<file path="config.mk">
export PLATFORM = asap7
export DESIGN_NAME = bin_to_bcd_seq_flat
export DESIGN_NICKNAME = d
export VERILOG_FILES = /design/src/rtl/bin_to_bcd_seq_pkg.sv /design/src/rtl/bin_to_bcd_seq_if.sv /design/src/rtl/bin_to_bcd_seq_digit_adj.sv /design/src/rtl/bin_to_bcd_seq.sv /design/src/flat_wrapper.sv
export SDC_FILE = /design/constraint.sdc
export NUM_CORES = 1
export LEC_CHECK = 0
export BUFFER_PORTS_ARGS = -buffer_cell BUFx2_ASAP7_75t_R
export CORE_UTILIZATION = 45
export CORNER = WC
export CTS_CLUSTER_DIAMETER = 30
export DETAILED_ROUTE_END_ITERATION = 8
export PLACE_DENSITY = 0.72
export SYNTH_ARGS = -nofsm -noshare
export SYNTH_HDL_FRONTEND = slang
export SYNTH_HIERARCHICAL = 1
export SYNTH_MINIMUM_KEEP_SIZE = 0
export SYNTH_SLANG_ARGS = --single-unit
</file>
<file path="constraint.sdc">
# times in ps, capacitances in fF
create_clock -name clk -period 490 [get_ports clk]
set_input_delay 98 -clock clk [delete_from_list [all_inputs] [get_ports clk]]
set_output_delay 98 -clock clk [all_outputs]
set_load 5 [all_outputs]
</file>
<file path="src/rtl/bin_to_bcd_seq_pkg.sv">
// Shared definitions for the sequential binary-to-BCD converter.
//   state_t     : controller states (IDLE, SHIFT, DONE)
//   NIB_W       : width of one BCD digit
//   BLANK_CODE  : nibble value shown on every digit when the input overflows
//   max_value() : largest value representable in a given number of digits
package bin_to_bcd_seq_pkg;

   typedef enum logic [1:0] {
      IDLE,
      SHIFT,
      DONE
   } state_t;

   localparam int unsigned NIB_W = 4;
   localparam logic [NIB_W-1:0] BLANK_CODE = 4'hF;

   // 10**digits - 1, used as an elaboration-time constant
   function automatic logic [63:0] max_value(input int unsigned digits);
      logic [63:0] p;
      p = 64'd1;
      for (int unsigned i = 0; i < digits; i++) begin
         p = p * 64'd10;
      end
      return p - 64'd1;
   endfunction

endpackage

</file>
<file path="src/rtl/bin_to_bcd_seq_if.sv">
// Request/result bundle of the binary-to-BCD converter.
//   start    : conversion request (master -> slave)
//   bin_in   : unsigned binary operand (master -> slave)
//   busy     : conversion in progress (slave -> master)
//   done     : one-cycle pulse, new result valid (slave -> master)
//   bcd_out  : packed BCD result, units digit in [3:0] (slave -> master)
//   overflow : last accepted operand did not fit in DIGITS digits (slave -> master)
interface bin_to_bcd_seq_if
   import bin_to_bcd_seq_pkg::*;
#(
   parameter int unsigned BIN_W  = 14,
   parameter int unsigned DIGITS = 4
) ();

   logic                    start;
   logic [BIN_W-1:0]        bin_in;
   logic                    busy;
   logic                    done;
   logic [NIB_W*DIGITS-1:0] bcd_out;
   logic                    overflow;

   modport master (
      output start, bin_in,
      input  busy, done, bcd_out, overflow
   );

   modport slave (
      input  start, bin_in,
      output busy, done, bcd_out, overflow
   );

endinterface

</file>
<file path="src/rtl/bin_to_bcd_seq_digit_adj.sv">
// Double-dabble digit correction: adds 3 to a BCD nibble that is 5 or more,
// so that the following left shift carries correctly into the next digit.
// The add wraps at 4 bits; no carry leaves the nibble.
//   din  : working nibble before correction
//   dout : corrected nibble
module bcd_digit_adj
   import bin_to_bcd_seq_pkg::*;
(
   input  logic [NIB_W-1:0] din,
   output logic [NIB_W-1:0] dout
);

   always_comb begin
      dout = din;
      if (din >= NIB_W'(5)) begin
         dout = din + NIB_W'(3);
      end
   end

endmodule

</file>
<file path="src/rtl/bin_to_bcd_seq.sv">
// Sequential binary-to-BCD converter (double dabble, one bit per cycle).
//   clk   : clock, rising edge
//   rst_n : asynchronous active-low reset
//   bus   : slave side of bin_to_bcd_seq_if (start/bin_in in, busy/done/
//           bcd_out/overflow out)
// A request takes BIN_W SHIFT cycles followed by one DONE cycle. Results are
// published only when entering DONE and hold until the next DONE.
module bin_to_bcd_seq
   import bin_to_bcd_seq_pkg::*;
#(
   parameter int unsigned BIN_W  = 14,
   parameter int unsigned DIGITS = 4
) (
   input  logic               clk,
   input  logic               rst_n,
   bin_to_bcd_seq_if.slave    bus
);

   localparam int unsigned BCD_W   = NIB_W * DIGITS;
   localparam int unsigned CNT_W   = $clog2(BIN_W + 1);
   localparam logic [63:0] MAX_VAL = max_value(DIGITS);

   state_t             state;
   logic [BCD_W-1:0]   work;
   logic [BIN_W-1:0]   bin_sh;
   logic [CNT_W-1:0]   cnt;
   logic               ovf_pend;

   logic [BCD_W-1:0]   work_adj;
   logic [BCD_W-1:0]   work_next;
   logic               unused_msb;
   logic               accept;
   logic               is_over;

   for (genvar g = 0; g < DIGITS; g++) begin : g_adj
      bcd_digit_adj u_adj (
         .din  (work[g*NIB_W +: NIB_W]),
         .dout (work_adj[g*NIB_W +: NIB_W])
      );
   end

   // Shift {work, bin_sh} left by one; the bit leaving the top digit is only
   // non-zero for overflowing operands, whose result is blanked anyway.
   always_comb begin
      work_next  = {work_adj[BCD_W-2:0], bin_sh[BIN_W-1]};
      unused_msb = work_adj[BCD_W-1];
   end

   always_comb begin
      accept  = bus.start && (state == IDLE || state == DONE);
      is_over = 64'(bus.bin_in) > MAX_VAL;
   end

   always_ff @(posedge clk or negedge rst_n) begin
      if (!rst_n) begin
         state        <= IDLE;
         work         <= '0;
         bin_sh       <= '0;
         cnt          <= '0;
         ovf_pend     <= 1'b0;
         bus.busy     <= 1'b0;
         bus.done     <= 1'b0;
         bus.bcd_out  <= '0;
         bus.overflow <= 1'b0;
      end else begin
         case (state)
            IDLE, DONE: begin
               bus.done <= 1'b0;
               if (accept) begin
                  bin_sh   <= bus.bin_in;
                  work     <= '0;
                  cnt      <= CNT_W'(BIN_W);
                  ovf_pend <= is_over;
                  state    <= SHIFT;
                  bus.busy <= 1'b1;
               end else begin
                  state    <= IDLE;
                  bus.busy <= 1'b0;
               end
            end
            SHIFT: begin
               work   <= work_next;
               bin_sh <= bin_sh << 1;
               cnt    <= cnt - CNT_W'(1);
               if (cnt == CNT_W'(1)) begin
                  state        <= DONE;
                  bus.busy     <= 1'b0;
                  bus.done     <= 1'b1;
                  bus.bcd_out  <= ovf_pend ? {DIGITS{BLANK_CODE}} : work_next;
                  bus.overflow <= ovf_pend;
               end
            end
            default: begin
               state    <= IDLE;
               bus.busy <= 1'b0;
               bus.done <= 1'b0;
            end
         endcase
      end
   end

endmodule

</file>
<file path="src/flat_wrapper.sv">
// flat-port wrapper written by rule: the top's interface ports become plain ports
module bin_to_bcd_seq_flat import bin_to_bcd_seq_pkg::*;
#(
   parameter int unsigned BIN_W  = 14,
   parameter int unsigned DIGITS = 4
)
  (clk, rst_n, bus_start, bus_bin_in, bus_busy, bus_done, bus_bcd_out, bus_overflow);
  bin_to_bcd_seq_if #(.BIN_W(BIN_W), .DIGITS(DIGITS)) bus_i ();
  input  logic clk;
  input  logic rst_n;
  input wire logic [$bits(bus_i.start)-1:0] bus_start;
  input wire logic [$bits(bus_i.bin_in)-1:0] bus_bin_in;
  output wire logic [$bits(bus_i.busy)-1:0] bus_busy;
  output wire logic [$bits(bus_i.done)-1:0] bus_done;
  output wire logic [$bits(bus_i.bcd_out)-1:0] bus_bcd_out;
  output wire logic [$bits(bus_i.overflow)-1:0] bus_overflow;
  assign bus_i.start = bus_start;
  assign bus_i.bin_in = bus_bin_in;
  assign bus_busy = bus_i.busy;
  assign bus_done = bus_i.done;
  assign bus_bcd_out = bus_i.bcd_out;
  assign bus_overflow = bus_i.overflow;
  bin_to_bcd_seq #(.BIN_W(BIN_W), .DIGITS(DIGITS)) u_core (.clk(clk), .rst_n(rst_n), .bus(bus_i));
endmodule
</file>
<file path="asap7_excerpts/config.mk">
# Some lines of asap7/config.mk
# The design's config.mk overrides what is set with ?=.
export DONT_USE_CELLS          = *x1p*_ASAP7* *xp*_ASAP7*
export DONT_USE_CELLS          += SDF* ICG*
export MIN_ROUTING_LAYER       ?= M2
export MIN_CLK_ROUTING_LAYER   ?= M4
export MAX_ROUTING_LAYER       ?= M7
</file>
<file path="asap7_excerpts/tech.lef">
# Some lines of asap7/lef/asap7_tech_1x_201209.lef
LAYER M2
  TYPE ROUTING ;
  DIRECTION HORIZONTAL ;
  WIDTH 0.018 ;
  PITCH 0.045 0.036 ;
END M2
LAYER M3
  TYPE ROUTING ;
  DIRECTION VERTICAL ;
  PITCH 0.036 ;
  WIDTH 0.018 ;
END M3
LAYER M4
  TYPE ROUTING ;
  DIRECTION HORIZONTAL ;
  PITCH 0.048 ;
  WIDTH 0.024 ;
END M4
LAYER M5
  TYPE ROUTING ;
  DIRECTION VERTICAL ;
  PITCH 0.048 ;
  WIDTH 0.024 ;
END M5
LAYER M6
  TYPE ROUTING ;
  DIRECTION HORIZONTAL ;
  PITCH 0.064 ;
  WIDTH 0.032 ;
END M6
LAYER M7
  TYPE ROUTING ;
  DIRECTION VERTICAL ;
  PITCH 0.064 ;
  WIDTH 0.032 ;
  TYPE ROUTING ;
  DIRECTION VERTICAL ;
END M7
# Some lines of asap7/lef/asap7sc7p5t_28_R_1x_220121a.lef
SITE asap7sc7p5t
  CLASS CORE ;
  SIZE 0.054 BY 0.270 ;
END asap7sc7p5t
</file>
<file path="asap7_excerpts/setRC.tcl">
# Some lines of asap7/setRC.tcl
# Resistance in kohm and capacitance in fF, per um of wire. Final timing uses extracted values instead.
set_layer_rc -layer M2 -resistance 4.62311E-02 -capacitance 1.84542E-01
set_layer_rc -layer M3 -resistance 3.63251E-02 -capacitance 1.53955E-01
set_layer_rc -layer M4 -resistance 2.03083E-02 -capacitance 1.89434E-01
set_layer_rc -layer M5 -resistance 1.93005E-02 -capacitance 1.71593E-01
set_layer_rc -layer M6 -resistance 1.18619E-02 -capacitance 1.76146E-01
set_layer_rc -layer M7 -resistance 1.25311E-02 -capacitance 1.47030E-01
set_wire_rc -signal -resistance 3.23151E-02 -capacitance 1.73323E-01
set_wire_rc -clock -resistance 5.13971E-02 -capacitance 1.44549E-01
</file>
<file path="asap7_excerpts/cells.lib">
/* Excerpt of the cell library that the flow read, with its values unchanged. Cells: for some kinds
   of gate, the type with the most total area after synthesis of the first run. It also covers part
   of the worst setup path after synthesis of the first run. Some of that path's arcs have their
   delay table, in full. All files have the units and conditions of the first. Other cells,
   attributes and tables are omitted. */
/* asap7/lib/NLDM/asap7sc7p5t_AO_RVT_SS_nldm_211120.lib.gz */
library (asap7sc7p5t_AO_RVT_SS_nldm_211120) {
  delay_model : table_lookup;
  capacitive_load_unit (1,ff);
  leakage_power_unit : "1pW";
  time_unit : "1ps";
  voltage_unit : "1V";
  nom_temperature : 100;
  nom_voltage : 0.63;
  operating_conditions (PVT_0P63V_100C) {
    process : 1;
    temperature : 100;
    voltage : 0.63;
  }
  lu_table_template (delay_template_7x7_x1) {
    variable_1 : input_net_transition;
    variable_2 : total_output_net_capacitance;
  }
  cell (AO32x1_ASAP7_75t_R) {
    area : 0.11664;
    leakage_power () {
      value : 1602.66;
    }
    pin (Y) {
      direction : output;
      function : "(A1 * A2 * A3) + (B1 * B2)";
      max_capacitance : 46.08;
    }
    pin (A1) {
      direction : input;
      capacitance : 0.466978;
      rise_capacitance : 0.464106;
      fall_capacitance : 0.466978;
    }
    pin (A2) {
      direction : input;
      capacitance : 0.382854;
      rise_capacitance : 0.382854;
      fall_capacitance : 0.380172;
    }
    pin (A3) {
      direction : input;
      capacitance : 0.431154;
      rise_capacitance : 0.431154;
      fall_capacitance : 0.427334;
    }
    pin (B1) {
      direction : input;
      capacitance : 0.415392;
      rise_capacitance : 0.415392;
      fall_capacitance : 0.415157;
    }
    pin (B2) {
      direction : input;
      capacitance : 0.373094;
      rise_capacitance : 0.373094;
      fall_capacitance : 0.368904;
    }
  }
  cell (AOI21x1_ASAP7_75t_R) {
    area : 0.11664;
    pin (Y) {
      direction : output;
      function : "(!A1 * !B) + (!A2 * !B)";
      max_capacitance : 23.04;
      timing () {
        related_pin : "A2";
        timing_sense : negative_unate;
        timing_type : combinational;
        cell_rise (delay_template_7x7_x1) {
          index_1 ("5, 10, 20, 40, 80, 160, 320");
          index_2 ("0.36, 0.72, 1.44, 2.88, 5.76, 11.52, 23.04");
          values ( \
            "12.5109, 14.838, 19.4455, 28.5967, 46.8341, 83.2848, 156.095", \
            "13.9075, 16.2542, 20.8773, 30.0598, 48.3105, 84.7338, 157.555", \
            "16.424, 18.8221, 23.4439, 32.6812, 50.951, 87.3792, 160.26", \
            "19.9613, 22.8421, 28.1972, 37.7186, 55.9967, 92.5412, 165.263", \
            "24.6821, 28.2825, 34.9589, 46.445, 66.3129, 102.806, 175.137", \
            "30.551, 35.4307, 43.721, 58.2718, 82.5245, 122.307, 196.061", \
            "38.846, 44.9548, 55.9164, 74.4732, 104.993, 154.73, 236.706" \
          );
        }
      }
    }
    pin (A1) {
      direction : input;
      capacitance : 1.02945;
      rise_capacitance : 1.02081;
      fall_capacitance : 1.02945;
    }
    pin (A2) {
      direction : input;
      capacitance : 0.885352;
      rise_capacitance : 0.885352;
      fall_capacitance : 0.883103;
    }
    pin (B) {
      direction : input;
      capacitance : 1.06635;
      rise_capacitance : 1.06635;
      fall_capacitance : 1.06424;
    }
  }
}
/* asap7/lib/NLDM/asap7sc7p5t_INVBUF_RVT_SS_nldm_220122.lib.gz */
library (asap7sc7p5t_INVBUF_RVT_SS_nldm_211120) {
  lu_table_template (delay_template_7x7_x1) {
    variable_1 : input_net_transition;
    variable_2 : total_output_net_capacitance;
  }
  cell (BUFx6f_ASAP7_75t_R) {
    area : 0.1458;
    pin (Y) {
      direction : output;
      function : "A";
      max_capacitance : 184.32;
      timing () {
        related_pin : "A";
        timing_sense : positive_unate;
        timing_type : combinational;
        cell_fall (delay_template_7x7_x1) {
          index_1 ("5, 10, 20, 40, 80, 160, 320");
          index_2 ("2.88, 5.76, 11.52, 23.04, 46.08, 92.16, 184.32");
          values ( \
            "23.4347, 26.8166, 32.4494, 42.4492, 61.4884, 99.0754, 174.014", \
            "25.3251, 28.6431, 34.2268, 44.2316, 63.2571, 100.827, 175.808", \
            "28.8082, 32.1925, 37.8381, 47.8333, 66.8814, 104.484, 179.415", \
            "35.6888, 39.0962, 44.7122, 54.6717, 73.7153, 111.175, 186.126", \
            "45.8207, 49.4843, 55.4354, 65.6246, 84.6795, 122.125, 197.015", \
            "59.1864, 63.2342, 69.599, 80.1976, 99.4632, 136.81, 211.456", \
            "76.2117, 80.7925, 87.8708, 99.0524, 118.571, 156.154, 230.7" \
          );
        }
      }
    }
    pin (A) {
      direction : input;
      capacitance : 1.11924;
      rise_capacitance : 1.11924;
      fall_capacitance : 1.11802;
    }
  }
  cell (INVx1_ASAP7_75t_R) {
    area : 0.04374;
    leakage_power () {
      value : 707.158;
    }
    pin (Y) {
      direction : output;
      function : "!A";
      max_capacitance : 46.08;
    }
    pin (A) {
      direction : input;
      capacitance : 0.578766;
      rise_capacitance : 0.578766;
      fall_capacitance : 0.578112;
    }
  }
}
/* asap7/lib/NLDM/asap7sc7p5t_SEQ_RVT_SS_nldm_220123.lib */
library (asap7sc7p5t_SEQ_RVT_SS_nldm_220123) {
  lu_table_template (delay_template_7x7) {
    variable_1 : input_net_transition;
    variable_2 : total_output_net_capacitance;
  }
  cell (DFFASRHQNx1_ASAP7_75t_R) {
    area : 0.37908;
    leakage_power () {
      value : 4004.39;
    }
    pin (QN) {
      direction : output;
      function : "IQN";
      max_capacitance : 46.08;
      timing () {
        related_pin : "CLK";
        timing_sense : non_unate;
        timing_type : rising_edge;
        cell_rise (delay_template_7x7) {
          index_1 ("5, 10, 20, 40, 80, 160, 320");
          index_2 ("0.72, 1.44, 2.88, 5.76, 11.52, 23.04, 46.08");
          values ( \
            "75.4111, 83.5419, 97.0244, 119.339, 158.132, 232.379, 380.235", \
            "77.2531, 85.3986, 98.8772, 121.191, 159.987, 234.236, 382.081", \
            "80.9714, 89.1247, 102.605, 124.919, 163.711, 237.961, 385.814", \
            "87.9139, 96.0466, 109.524, 131.846, 170.7, 245.036, 392.446", \
            "98.813, 106.946, 120.426, 142.748, 181.592, 255.913, 403.476", \
            "114.235, 122.371, 135.837, 158.144, 196.988, 271.286, 418.959", \
            "135.732, 143.872, 157.338, 179.663, 218.5, 292.651, 440.443" \
          );
        }
      }
    }
    pin (CLK) {
      direction : input;
      capacitance : 0.433982;
      rise_capacitance : 0.433982;
      fall_capacitance : 0.433396;
    }
    pin (D) {
      direction : input;
      capacitance : 0.527811;
      rise_capacitance : 0.527811;
      fall_capacitance : 0.521693;
    }
    pin (RESETN) {
      direction : input;
      capacitance : 0.704025;
      rise_capacitance : 0.704025;
      fall_capacitance : 0.701066;
    }
    pin (SETN) {
      direction : input;
      capacitance : 1.02641;
      rise_capacitance : 1.02641;
      fall_capacitance : 1.0259;
    }
    ff (IQN,IQNN) {
      clear : "!SETN";
      clocked_on : "CLK";
      next_state : "!D";
      preset : "!RESETN";
    }
  }
}
</file>
Cells and area after synthesis of the first run, for the excerpt's cell types
instances and area
  cell type         count  total area (um2)
  DFFASRHQNx1       54     20.470
  AO32x1            29     3.383
  INVx1             73     3.193
  AOI21x1           20     2.333
  BUFx6f            1      0.146
  other types (20)  133    12.335
  all cells         310    41.859

Worst setup path after synthesis of the first run, arc by arc
Ideal clock, no wire load.

start of the path
  kind = reg2reg
  clock arrival at the launching flip-flop = 0.0 ps

arcs
  cell type    pins     transitions  input slew (ps)  load (fF)  arc delay (ps)  arrival at the output (ps)
  DFFASRHQNx1  CLK->QN  rise->rise   0.0              2.97       95.9            95.9
  NAND2x1      A->Y     rise->fall   63.4             0.96       22.9            118.8
  OR3x1        C->Y     fall->fall   24.0             1.04       49.5            168.3
  OR3x1        C->Y     fall->fall   23.2             1.12       49.9            218.2
  BUFx6f       A->Y     fall->fall   24.3             10.08      37.9            256.1
  BUFx2        A->Y     fall->fall   24.2             8.83       54.7            310.8
  AOI21x1      A2->Y    fall->rise   50.3             0.53       22.6            333.4

end of the path
  arrival = 333.4 ps
  required time = 452.2 ps
  slack = 118.8 ps

==> results of run 1 <==
-- power by group --
group | leakage [nW] | internal (W) | switching (W)
sequential | 123 | 0.000167 | 0.0000293
clock | 14.3 | 0.0000225 | 0.0000316
combinational | 264 | 0.000121 | 0.000154
-- area by class of cell --
type | count | area, µm²
Tap cell | 70 | 2.04
Sequential cell | 54 | 20.5
Inverter | 78 | 3.57
Fill cell | 508 | 42.9
Timing Repair Buffer | 44 | 3.25
Multi-Input combinational cell | 143 | 14.9
Clock buffer | 7 | 0.773
Tie cell | 54 | 2.36
Clock inverter | 1 | 0.0729
-- worst register-to-register path, stage delays in order, from the launching register on --
cell and delay [ps]:
DFFASRHQNx1 121, NAND2x1 25, OR3x1 51, OR3x1 73
BUFx2 83, AOI21x1 37
-- metrics by stage --
stage	std cells	instance area [µm²]	util (%)	hold slack (ps)
2_1_floorplan	361	43.9	-	69.8
4_1_cts	449	47.3	52.4	13.5
3_5_place_dp	441	46.5	51.5	85.0
3_3_place_gp	441	46.5	51.5	84.1
6_report	451	47.5	52.6	14.4
5_1_grt	451	47.5	52.6	10.5
-- timing repair --
item | CTS | global route
gates resized for setup | 0 | 0
hold buffers | 0 | 0
setup buffers | 0 | 2
setup endpoints to repair | 0 | 1
-- how the worst max path moves through the flow --
stage,startpoint,end,slack (ps)
finish,u_core/state[0],bus_busy,21
global route,u_core/state[0],bus_busy,5
CTS,u_core/state[0],bus_busy,8
floorplan,u_core/cnt[1],u_core/bus.bcd_out[0],119
detailed placement,u_core/cnt[1],u_core/bus.bcd_out[10],83
global placement,u_core/cnt[1],u_core/bus.bcd_out[8],89
-- registers in the layout, indices dropped and copies added (netlist names) --
| register | count |
|---|---|
| u_core/bus.bcd_out | 16 |
| u_core/work | 16 |
| u_core/bin_sh | 14 |
| u_core/cnt | 4 |
| u_core/bus.done | 1 |
| u_core/bus.overflow | 1 |
| u_core/ovf_pend | 1 |
| u_core/state | 1 |
-- metal layers --
layer	vias to the layer above	global-route usage [%]
M1	1098	-
M2	1542	13.9
M3	157	13.7
M4	11	2.19
M5	0	1.32
M6	0	0
M7	-	0
==> metrics.log, run 1 <==
INFO  metric run_status = finished, final reports clean
INFO  metric maxUsedRoutingLayer = M5
INFO  metric post-route-min-period = 469 ps
INFO  metric drt-vias-per-instance = 6.23
INFO  metric cts_buffer_depth = 2
INFO  metric timing.critical_path.buf_inv = 3
INFO  metric drive_gt1_share = 21.8%
INFO  metric vias = 2808
INFO  metric timing.reg2reg.setup_slack = 72 ps
INFO  metric path_delay_family = buffers and inverters
INFO  metric r2r-start = u_core/cnt[1]
INFO  metric io_port_bufs = 35
INFO  metric final_common_cell = INVx1
INFO  metric cts_max_level = 2
INFO  metric placeableCoreArea = 90.3 µm²
INFO  metric max_clock_skew = 9.33 ps
INFO  metric wire_length_of_the_first_global_routing_pass = 1170 µm
INFO  metric route.m4.wl = 69 µm
INFO  metric fin_nets = 397
INFO  metric worstSetupStartpointType = flop
INFO  metric timing.final.crit_share = 95.7%
INFO  metric max_slew_margin = 31.9%
INFO  metric die_y = 11.6 µm
INFO  metric floorplan.io_pins = 36
INFO  metric drt_iter0_markers = 50
INFO  metric finalWorstSetupSlack = 20.8 ps
INFO  metric p_leak = 402 nW
INFO  metric place_ws = 83.1 ps
INFO  metric hold_path_class = in -> async
INFO  metric drt-wirelength-per-cell = 1.55 µm
INFO  metric die_area = 135 µm²
INFO  metric critical-path-max-stage-delay = 138 ps
INFO  metric critical_path_cell_count = 3
INFO  metric worstRegToRegCells = 5
INFO  metric max_clk_rate = 2130 MHz
INFO  metric die_width = 11.6 µm
INFO  metric clkLatencyLatePin = 88 ps
INFO  metric cts-buffers-inserted = 5
INFO  metric detail_route.wirelength = 697 µm
INFO  metric detail_route.drc_violations = 0
INFO  metric critical_path_peak_fanout = 11
INFO  metric post_synth_instance_area = 41.6 µm²
INFO  metric m3_routed_wirelength = 358 µm
INFO  metric insertedDiodeCount = 0
INFO  metric clk_pin_slew = 76 ps
INFO  metric placementRows = 35
INFO  metric initial_core_util = 46.1%
INFO  metric timing.setup.tns = 0 ps
INFO  metric timing.final.setup_violations = 0
INFO  metric syn_inst = 308
INFO  metric final-hold-violation-count = 0
INFO  metric area_growth_synth_to_finish = 14.1%
INFO  metric cts.sink_count = 54
INFO  metric critical_path.endpoint_type = primary output
INFO  metric crit_path_cell_trace = INVx1 -> BUFx2 -> BUFx2
INFO  metric grt-ovfl-total = 0
INFO  metric report.final.slew_viol_count = 0
INFO  metric p_per_area = 11100 nW/µm²
INFO  metric hpwl_after_dpl = 503 µm
INFO  metric gpl.final_weighted_congestion = 0.545
INFO  metric via_count_of_the_first_global_routing_pass = 2601
INFO  metric grt_usage = 6.40%
INFO  metric crit_path_frequent_cell = BUFx2
INFO  metric critical_path_arrival = 371 ps
INFO  metric first_pass_iters = 3
INFO  metric critical_path.reg2reg.endpoint = u_core/bus.bcd_out[10]
INFO  metric grt_max_degree = 36
INFO  metric grt_setup_unrepaired = false
INFO  metric worst_ir_drop_vdd = 3.15 mV
INFO  metric worst_pin_slew = 218 ps
INFO  metric ys_warn_count = 37
INFO  metric worstSetupPathType = reg -> out
INFO  metric wl_m2 = 258 µm
INFO  metric drv.max_cap_violation_count = 0
INFO  metric tritoncts = done
INFO  metric most-common-layout-cells = INVx1, DFFASRHQNx1, TIEHIx1, BUFx2, AO32x1
INFO  metric crit_required = 392 ps
INFO  metric critical_path.slowest_cell = DFFASRHQNx1
INFO  metric total_power = 0.000526 W
INFO  metric synthesis.area_per_instance = 0.135 µm²
INFO  metric clock_tree.root_cell = BUFx2
INFO  metric route.antenna.remaining_nets = 0
(Power assumes the default switching activity.)
==> run 2: changes to the inputs <==
--- a/config.mk
+++ b/config.mk
@@ -8,2 +8,3 @@
 export BUFFER_PORTS_ARGS = -buffer_cell BUFx2_ASAP7_75t_R
+export CAP_MARGIN = 0
 export CORE_UTILIZATION = 45
@@ -12,2 +13,3 @@
 export DETAILED_ROUTE_END_ITERATION = 8
+export GPL_TIMING_DRIVEN = 0
 export PLACE_DENSITY = 0.72
==> constraint.sdc (replaced) <==
# times in ps, capacitances in fF
create_clock -name clk -period 490 [get_ports clk]
set_input_delay 49 -clock clk [delete_from_list [all_inputs] [get_ports clk]]
set_output_delay 49 -clock clk [all_outputs]
set_load 5 [all_outputs]
==> metrics.log, run 2 (synthesized netlist as in run 1, its figures left out) <==
INFO  metric power_switching = 0.000222 W
INFO  metric worst_pin_slew = 96.3 ps
INFO  metric register_cell_area_after_layout = 20.5 µm²
INFO  metric worstSetupPathType = reg -> out
INFO  metric nFillCells = 504
INFO  metric first_pass_iters = 3
INFO  metric drt-wirelength-per-cell = 1.51 µm
INFO  metric final_common_cell = BUFx2
INFO  metric hpwl_after_dpl = 566 µm
INFO  metric timing.final.crit_share = 95.9%
INFO  metric wire_length_of_the_first_global_routing_pass = 1250 µm
INFO  metric grt_usage = 6.94%
INFO  metric biggestRegsByFlops = u_core/bus.bcd_out x16, u_core/work x16, u_core/bin_sh x14
INFO  metric hold-path-endpoint = u_core/bin_sh[12]
INFO  metric cts.sink_count = 54
INFO  metric report.final.slew_viol_count = 0
INFO  metric route.antenna.remaining_nets = 0
INFO  metric maxUsedRoutingLayer = M5
INFO  metric crit_required = 441 ps
INFO  metric worstRegToRegCells = 6
INFO  metric drt_iter0_markers = 73
INFO  metric p_seq_share = 35.0%
INFO  metric post-route-min-period = 470 ps
INFO  metric run_status = finished, final reports clean
INFO  metric placeableCoreArea = 90.3 µm²
INFO  metric power.combinational.fraction = 57.2%
INFO  metric detail_route.drc_violations = 0
INFO  metric hold_wc_startpoint = bus_bin_in[12]
INFO  metric die_width = 11.6 µm
INFO  metric die_y = 11.6 µm
INFO  metric critical_path.reg2reg.endpoint = u_core/bus.bcd_out[15]
INFO  metric drt-vias-per-instance = 6.03
INFO  metric critical_path_peak_fanout = 10
INFO  metric place_ws = 87.8 ps
INFO  metric route.m4.wl = 63 µm
INFO  metric cts_buffer_depth = 2
INFO  metric die_area = 135 µm²
INFO  metric hold_path_class = in -> reg
INFO  metric area_growth_synth_to_finish = 21.2%
INFO  metric timing.setup.tns = 0 ps
INFO  metric detail_route.wirelength = 736 µm
INFO  metric internal-power = 0.000326 W
INFO  metric finalCoreUtilization = 55.9%
INFO  metric worstSetupStartpointType = flop
INFO  metric m3_routed_wirelength = 375 µm
INFO  metric max_clk_rate = 2130 MHz
INFO  metric cts-buffers-inserted = 5
INFO  metric drv.max_cap_violation_count = 0
INFO  metric hold-path-cell-count = 3
INFO  metric timing.reg2reg.setup_slack = 80 ps
INFO  metric grt_setup_unrepaired = false
INFO  metric clock_tree.root_cell = BUFx2
INFO  metric drive_gt1_share = 28.5%
INFO  metric initial_core_util = 46.1%
INFO  metric insertedDiodeCount = 0
INFO  metric floorplan.io_pins = 36
INFO  metric max_slew_margin = 69.9%
INFO  metric sw_frac_of_total = 40.5%
INFO  metric fin_nets = 433
INFO  metric final-hold-violation-count = 0
INFO  metric via_count_of_the_first_global_routing_pass = 2720
INFO  metric critical_path.endpoint_type = primary output
INFO  metric most-common-layout-cells = BUFx2, INVx1, DFFASRHQNx1, TIEHIx1, AO32x1
INFO  metric cts_max_level = 2
INFO  metric vias = 2936
INFO  metric io_port_bufs = 35
INFO  metric p_per_area = 10900 nW/µm²
INFO  metric clkLatencyLatePin = 87 ps
INFO  metric timing.final.setup_violations = 0
INFO  metric p_leak = 461 nW
INFO  metric placementRows = 35
INFO  metric multi_input_gate_area = 14.9 µm²
INFO  metric finalWorstSetupSlack = 20.0 ps
INFO  metric max_clock_skew = 11.1 ps
INFO  metric tritoncts = done
INFO  metric clk_pin_slew = 66 ps
INFO  metric clock_power_share = 7.8%
INFO  metric worst_ir_drop_vdd = 3.14 mV
INFO  metric r2r-start = u_core/cnt[1]
INFO  metric grt_max_degree = 25
INFO  metric critical_path_arrival = 421 ps
INFO  metric grt-ovfl-total = 0
INFO  metric wl_m2 = 281 µm
INFO  metric gpl.final_weighted_congestion = 0.536
[run 2: changes by cell type in the layout (fill, tap and decap cells not counted)]
cell / before / now
BUFx10: 2 / 0
BUFx12f: 0 / 3
BUFx2: 48 / 82
BUFx3: 0 / 1
BUFx5: 1 / 0
BUFx6f: 0 / 1
[run 2: repair_timing]
action / 4_1_cts / 5_1_grt
endpoints found under the setup margin: 0 / 0
gates resized for setup: 0 / 0
hold endpoints to repair: 48 / 8
setup buffers: 0 / 0
hold buffers: 3 / 8
[run 2: worst max path at each step]
stage                                from                      to  depth (start not counted)
final                     u_core/state[0]                bus_busy                          4
after global routing      u_core/state[0]                bus_busy                          4
after CTS                 u_core/state[0]                bus_busy                          4
after detailed placement    u_core/cnt[1]  u_core/bus.bcd_out[15]                          6
after global placement      u_core/cnt[1]   u_core/bus.bcd_out[0]                          6
after floorplan             u_core/cnt[1]   u_core/bus.bcd_out[0]                          6
[run 2: layer usage]
metal	GRT usage [%]	vias up
M1	-	1170
M2	15.6	1600
M3	14.4	152
M4	2.25	14
M5	1.65	0
M6	0	0
M7	0	-
[run 2: power groups by stage]
stage	sequential [W]	combinational, W	clock (W)
2_1_floorplan	0.000192	0.000265	0
3_3_place_gp	0.000195	0.000307	0
3_5_place_dp	0.000196	0.000312	0
4_1_cts	0.000193	0.000314	0.0000436
5_1_grt	0.000196	0.000331	0.0000462
6_report	0.000192	0.000314	0.0000427
[run 2: cell type report]
type,count,area share (%)
timing repair buffer,48,7.72
sequential,54,40.6
multi-input combinational,143,29.6
clock inverter,1,0.145
tie,54,4.68
inverter,78,7.08
clock buffer,7,1.01
buffer,32,5.14
tap,70,4.05
[run 2: through the flow]
step,hold slack (ps),std cells,total power (W),area [µm²]
floorplan,20.8,361,0.000458,43.9
global placement,83.9,466,0.000502,48.5
detailed placement,56.3,468,0.000509,49.1
CTS,0.412,479,0.000550,49.9
global route,0.652,487,0.000573,50.4
finish,8.19,487,0.000549,50.4
[run 2: worst max-delay path, cell delays in order (launching register included)]
cell         delay (ps)
DFFASRHQNx1         140
INVx1                38
BUFx2                53
BUFx2                52
BUFx2                51
==> run 3: changes to the inputs <==
CORE_ASPECT_RATIO = 1.75   (was unset)
CTS_BUF_LIST = BUFx2_ASAP7_75t_R BUFx4_ASAP7_75t_R BUFx8_ASAP7_75t_R   (was unset)
==> metrics.log, run 3 (synthesized netlist as in run 1, its figures left out) <==
INFO  metric run_status = finished, final reports clean
INFO  metric critical_path.endpoint_type = primary output
INFO  metric grt-ovfl-total = 0
INFO  metric die_width = 9.27 µm
INFO  metric drive_gt1_share = 26.8%
INFO  metric route.m4.wl = 43 µm
INFO  metric cts.sink_count = 54
INFO  metric total_power = 0.000558 W
INFO  metric via_count_of_the_first_global_routing_pass = 2867
INFO  metric worstSetupStartpointType = flop
INFO  metric max_slew_margin = 49.9%
INFO  metric tritoncts = done
INFO  metric timing.critical_path.buf_inv = 4
INFO  metric grt_usage = 7.00%
INFO  metric worstRegToRegCells = 6
INFO  metric crit_path_cell_trace = INVx1 -> BUFx2 -> BUFx2 -> BUFx2
INFO  metric p_leak = 454 nW
INFO  metric placementRows = 46
INFO  metric critical_path.slowest_cell = DFFASRHQNx1
INFO  metric drt-wirelength-per-cell = 1.50 µm
INFO  metric crit_required = 441 ps
INFO  metric biggestRegsByFlops = u_core/bus.bcd_out x16, u_core/work x16, u_core/bin_sh x14
INFO  metric crit_path_frequent_cell = BUFx2
INFO  metric critical_path_arrival = 419 ps
INFO  metric wl_m2 = 234 µm
INFO  metric hold-path-cell-count = 3
INFO  metric critical_path_cell_count = 4
INFO  metric wire_length_of_the_first_global_routing_pass = 1250 µm
INFO  metric area_growth_synth_to_finish = 21.3%
INFO  metric floorplan.io_pins = 36
INFO  metric worst_ir_drop_vdd = 2.14 mV
INFO  metric post_cts.repair.setup_buffers = 0
INFO  metric timing.final.crit_share = 95.6%
INFO  metric insertedDiodeCount = 0
INFO  metric drt-vias-per-instance = 5.96
INFO  metric path_delay_family = buffers and inverters
INFO  metric cts_buffer_depth = 2
INFO  metric grt_setup_unrepaired = false
INFO  metric fin_nets = 424
INFO  metric critical_path_peak_fanout = 10
INFO  metric detail_route.drc_violations = 0
INFO  metric die_y = 14.7 µm
INFO  metric placeableCoreArea = 89.9 µm²
INFO  metric worstSetupPathType = reg -> out
INFO  metric worst_pin_slew = 160 ps
INFO  metric vias = 2974
INFO  metric clk_pin_slew = 43 ps
INFO  metric grt_max_degree = 31
INFO  metric most-common-layout-cells = INVx1, BUFx2, DFFASRHQNx1, TIEHIx1, AO32x1
INFO  metric clkLatencyLatePin = 85 ps
INFO  metric clock_tree.root_cell = BUFx4
INFO  metric final_common_cell = INVx1
INFO  metric drv.max_cap_violation_count = 0
INFO  metric cts-buffers-inserted = 5
INFO  metric final-hold-violation-count = 0
INFO  metric hpwl_after_dpl = 572 µm
INFO  metric gpl.final_weighted_congestion = 0.522
INFO  metric route.antenna.remaining_nets = 0
INFO  metric first_pass_iters = 2
INFO  metric hold_path_class = in -> reg
INFO  metric p_per_area = 11000 nW/µm²
INFO  metric io_port_bufs = 35
INFO  metric drt_iter0_markers = 44
INFO  metric detail_route.wirelength = 747 µm
INFO  metric initial_core_util = 46.3%
INFO  metric detailed_place.area = 49.5 µm²
INFO  metric post-route-min-period = 468 ps
INFO  metric cts_max_level = 2
INFO  metric timing.setup.tns = 0 ps
INFO  metric timing.final.setup_violations = 0
INFO  metric post-route-cell-area = 50.5 µm²
INFO  metric max_clock_skew = 6.02 ps
INFO  metric report.final.slew_viol_count = 0
INFO  metric max_clk_rate = 2130 MHz
INFO  metric m3_routed_wirelength = 443 µm
INFO  metric die_area = 136 µm²
INFO  metric critical-path-max-stage-delay = 134 ps
run 3: cell count changes in the layout (fill, tap and decap cells not counted), sizes merged:
cell	change
BUF	-10
run 3: metal layers:
metal	global-route usage, %	part of all wire, %	up-vias
M3	17.3	59	127
M7	0	0	-
M4	1.67	5.8	25
M2	12.2	31	1671
M1	-	-	1151
M5	2.32	3.5	0
M6	0	0	0
run 3: layout make-up:
cell class                 count  area [µm²]
fill                         517        39.4
sequential                    54        20.5
multi-input combinational    143        14.9
inverter                      78        3.57
timing repair buffer          39        3.11
tap                           92        2.68
buffer                        32        2.60
tie                           54        2.36
clock buffer                   6       0.685
clock inverter                 1      0.0729
run 3: final timing paths:
kind	startpoint	to	slack, ps
worst max register to register	u_core/state[0]	u_core/work[11]	83
min in group asynchronous	rst_n	u_core/work[0]	20
worst min register to register	u_core/bus.bcd_out[15]	u_core/bus.bcd_out[15]	83
worst max-delay path	u_core/state[0]	bus_busy	22
worst min-delay path	bus_bin_in[3]	u_core/bin_sh[3]	12
max in group asynchronous	rst_n	u_core/bus.bcd_out[9]	387
run 3: where the power goes:
group          switching [W]  leakage [nW]  total (W)  internal [W]
combinational       0.000168           318   0.000314      0.000145
clock              0.0000305          12.6  0.0000512     0.0000206
sequential         0.0000247           123   0.000192      0.000167
total               0.000224           454   0.000558      0.000334
run 3: repair_timing:
action	in CTS	in global routing
hold buffers	3	0
endpoints found under the hold margin	24	0
resized for setup	0	0
run 3: stage by stage:
step | utilization (%) | hold WS [ps] | std cells | worst slack [ps]
floorplan | - | 20.8 | 361 | 119
global placement | 54.7 | 84.1 | 488 | 97.2
detailed placement | 55.1 | 71.4 | 489 | 94.0
CTS | 56.2 | 10.6 | 499 | 18.7
global route | 56.2 | 9.18 | 499 | 2.49
finish | 56.2 | 12.5 | 499 | 21.6
run 3: worst reg2reg max path: cells and delay by family, from the launching register on:
family,cells,stage delay (ps)
flops,1,129
buf+inv,3,119
simple gates,2,81
compound gates,1,50
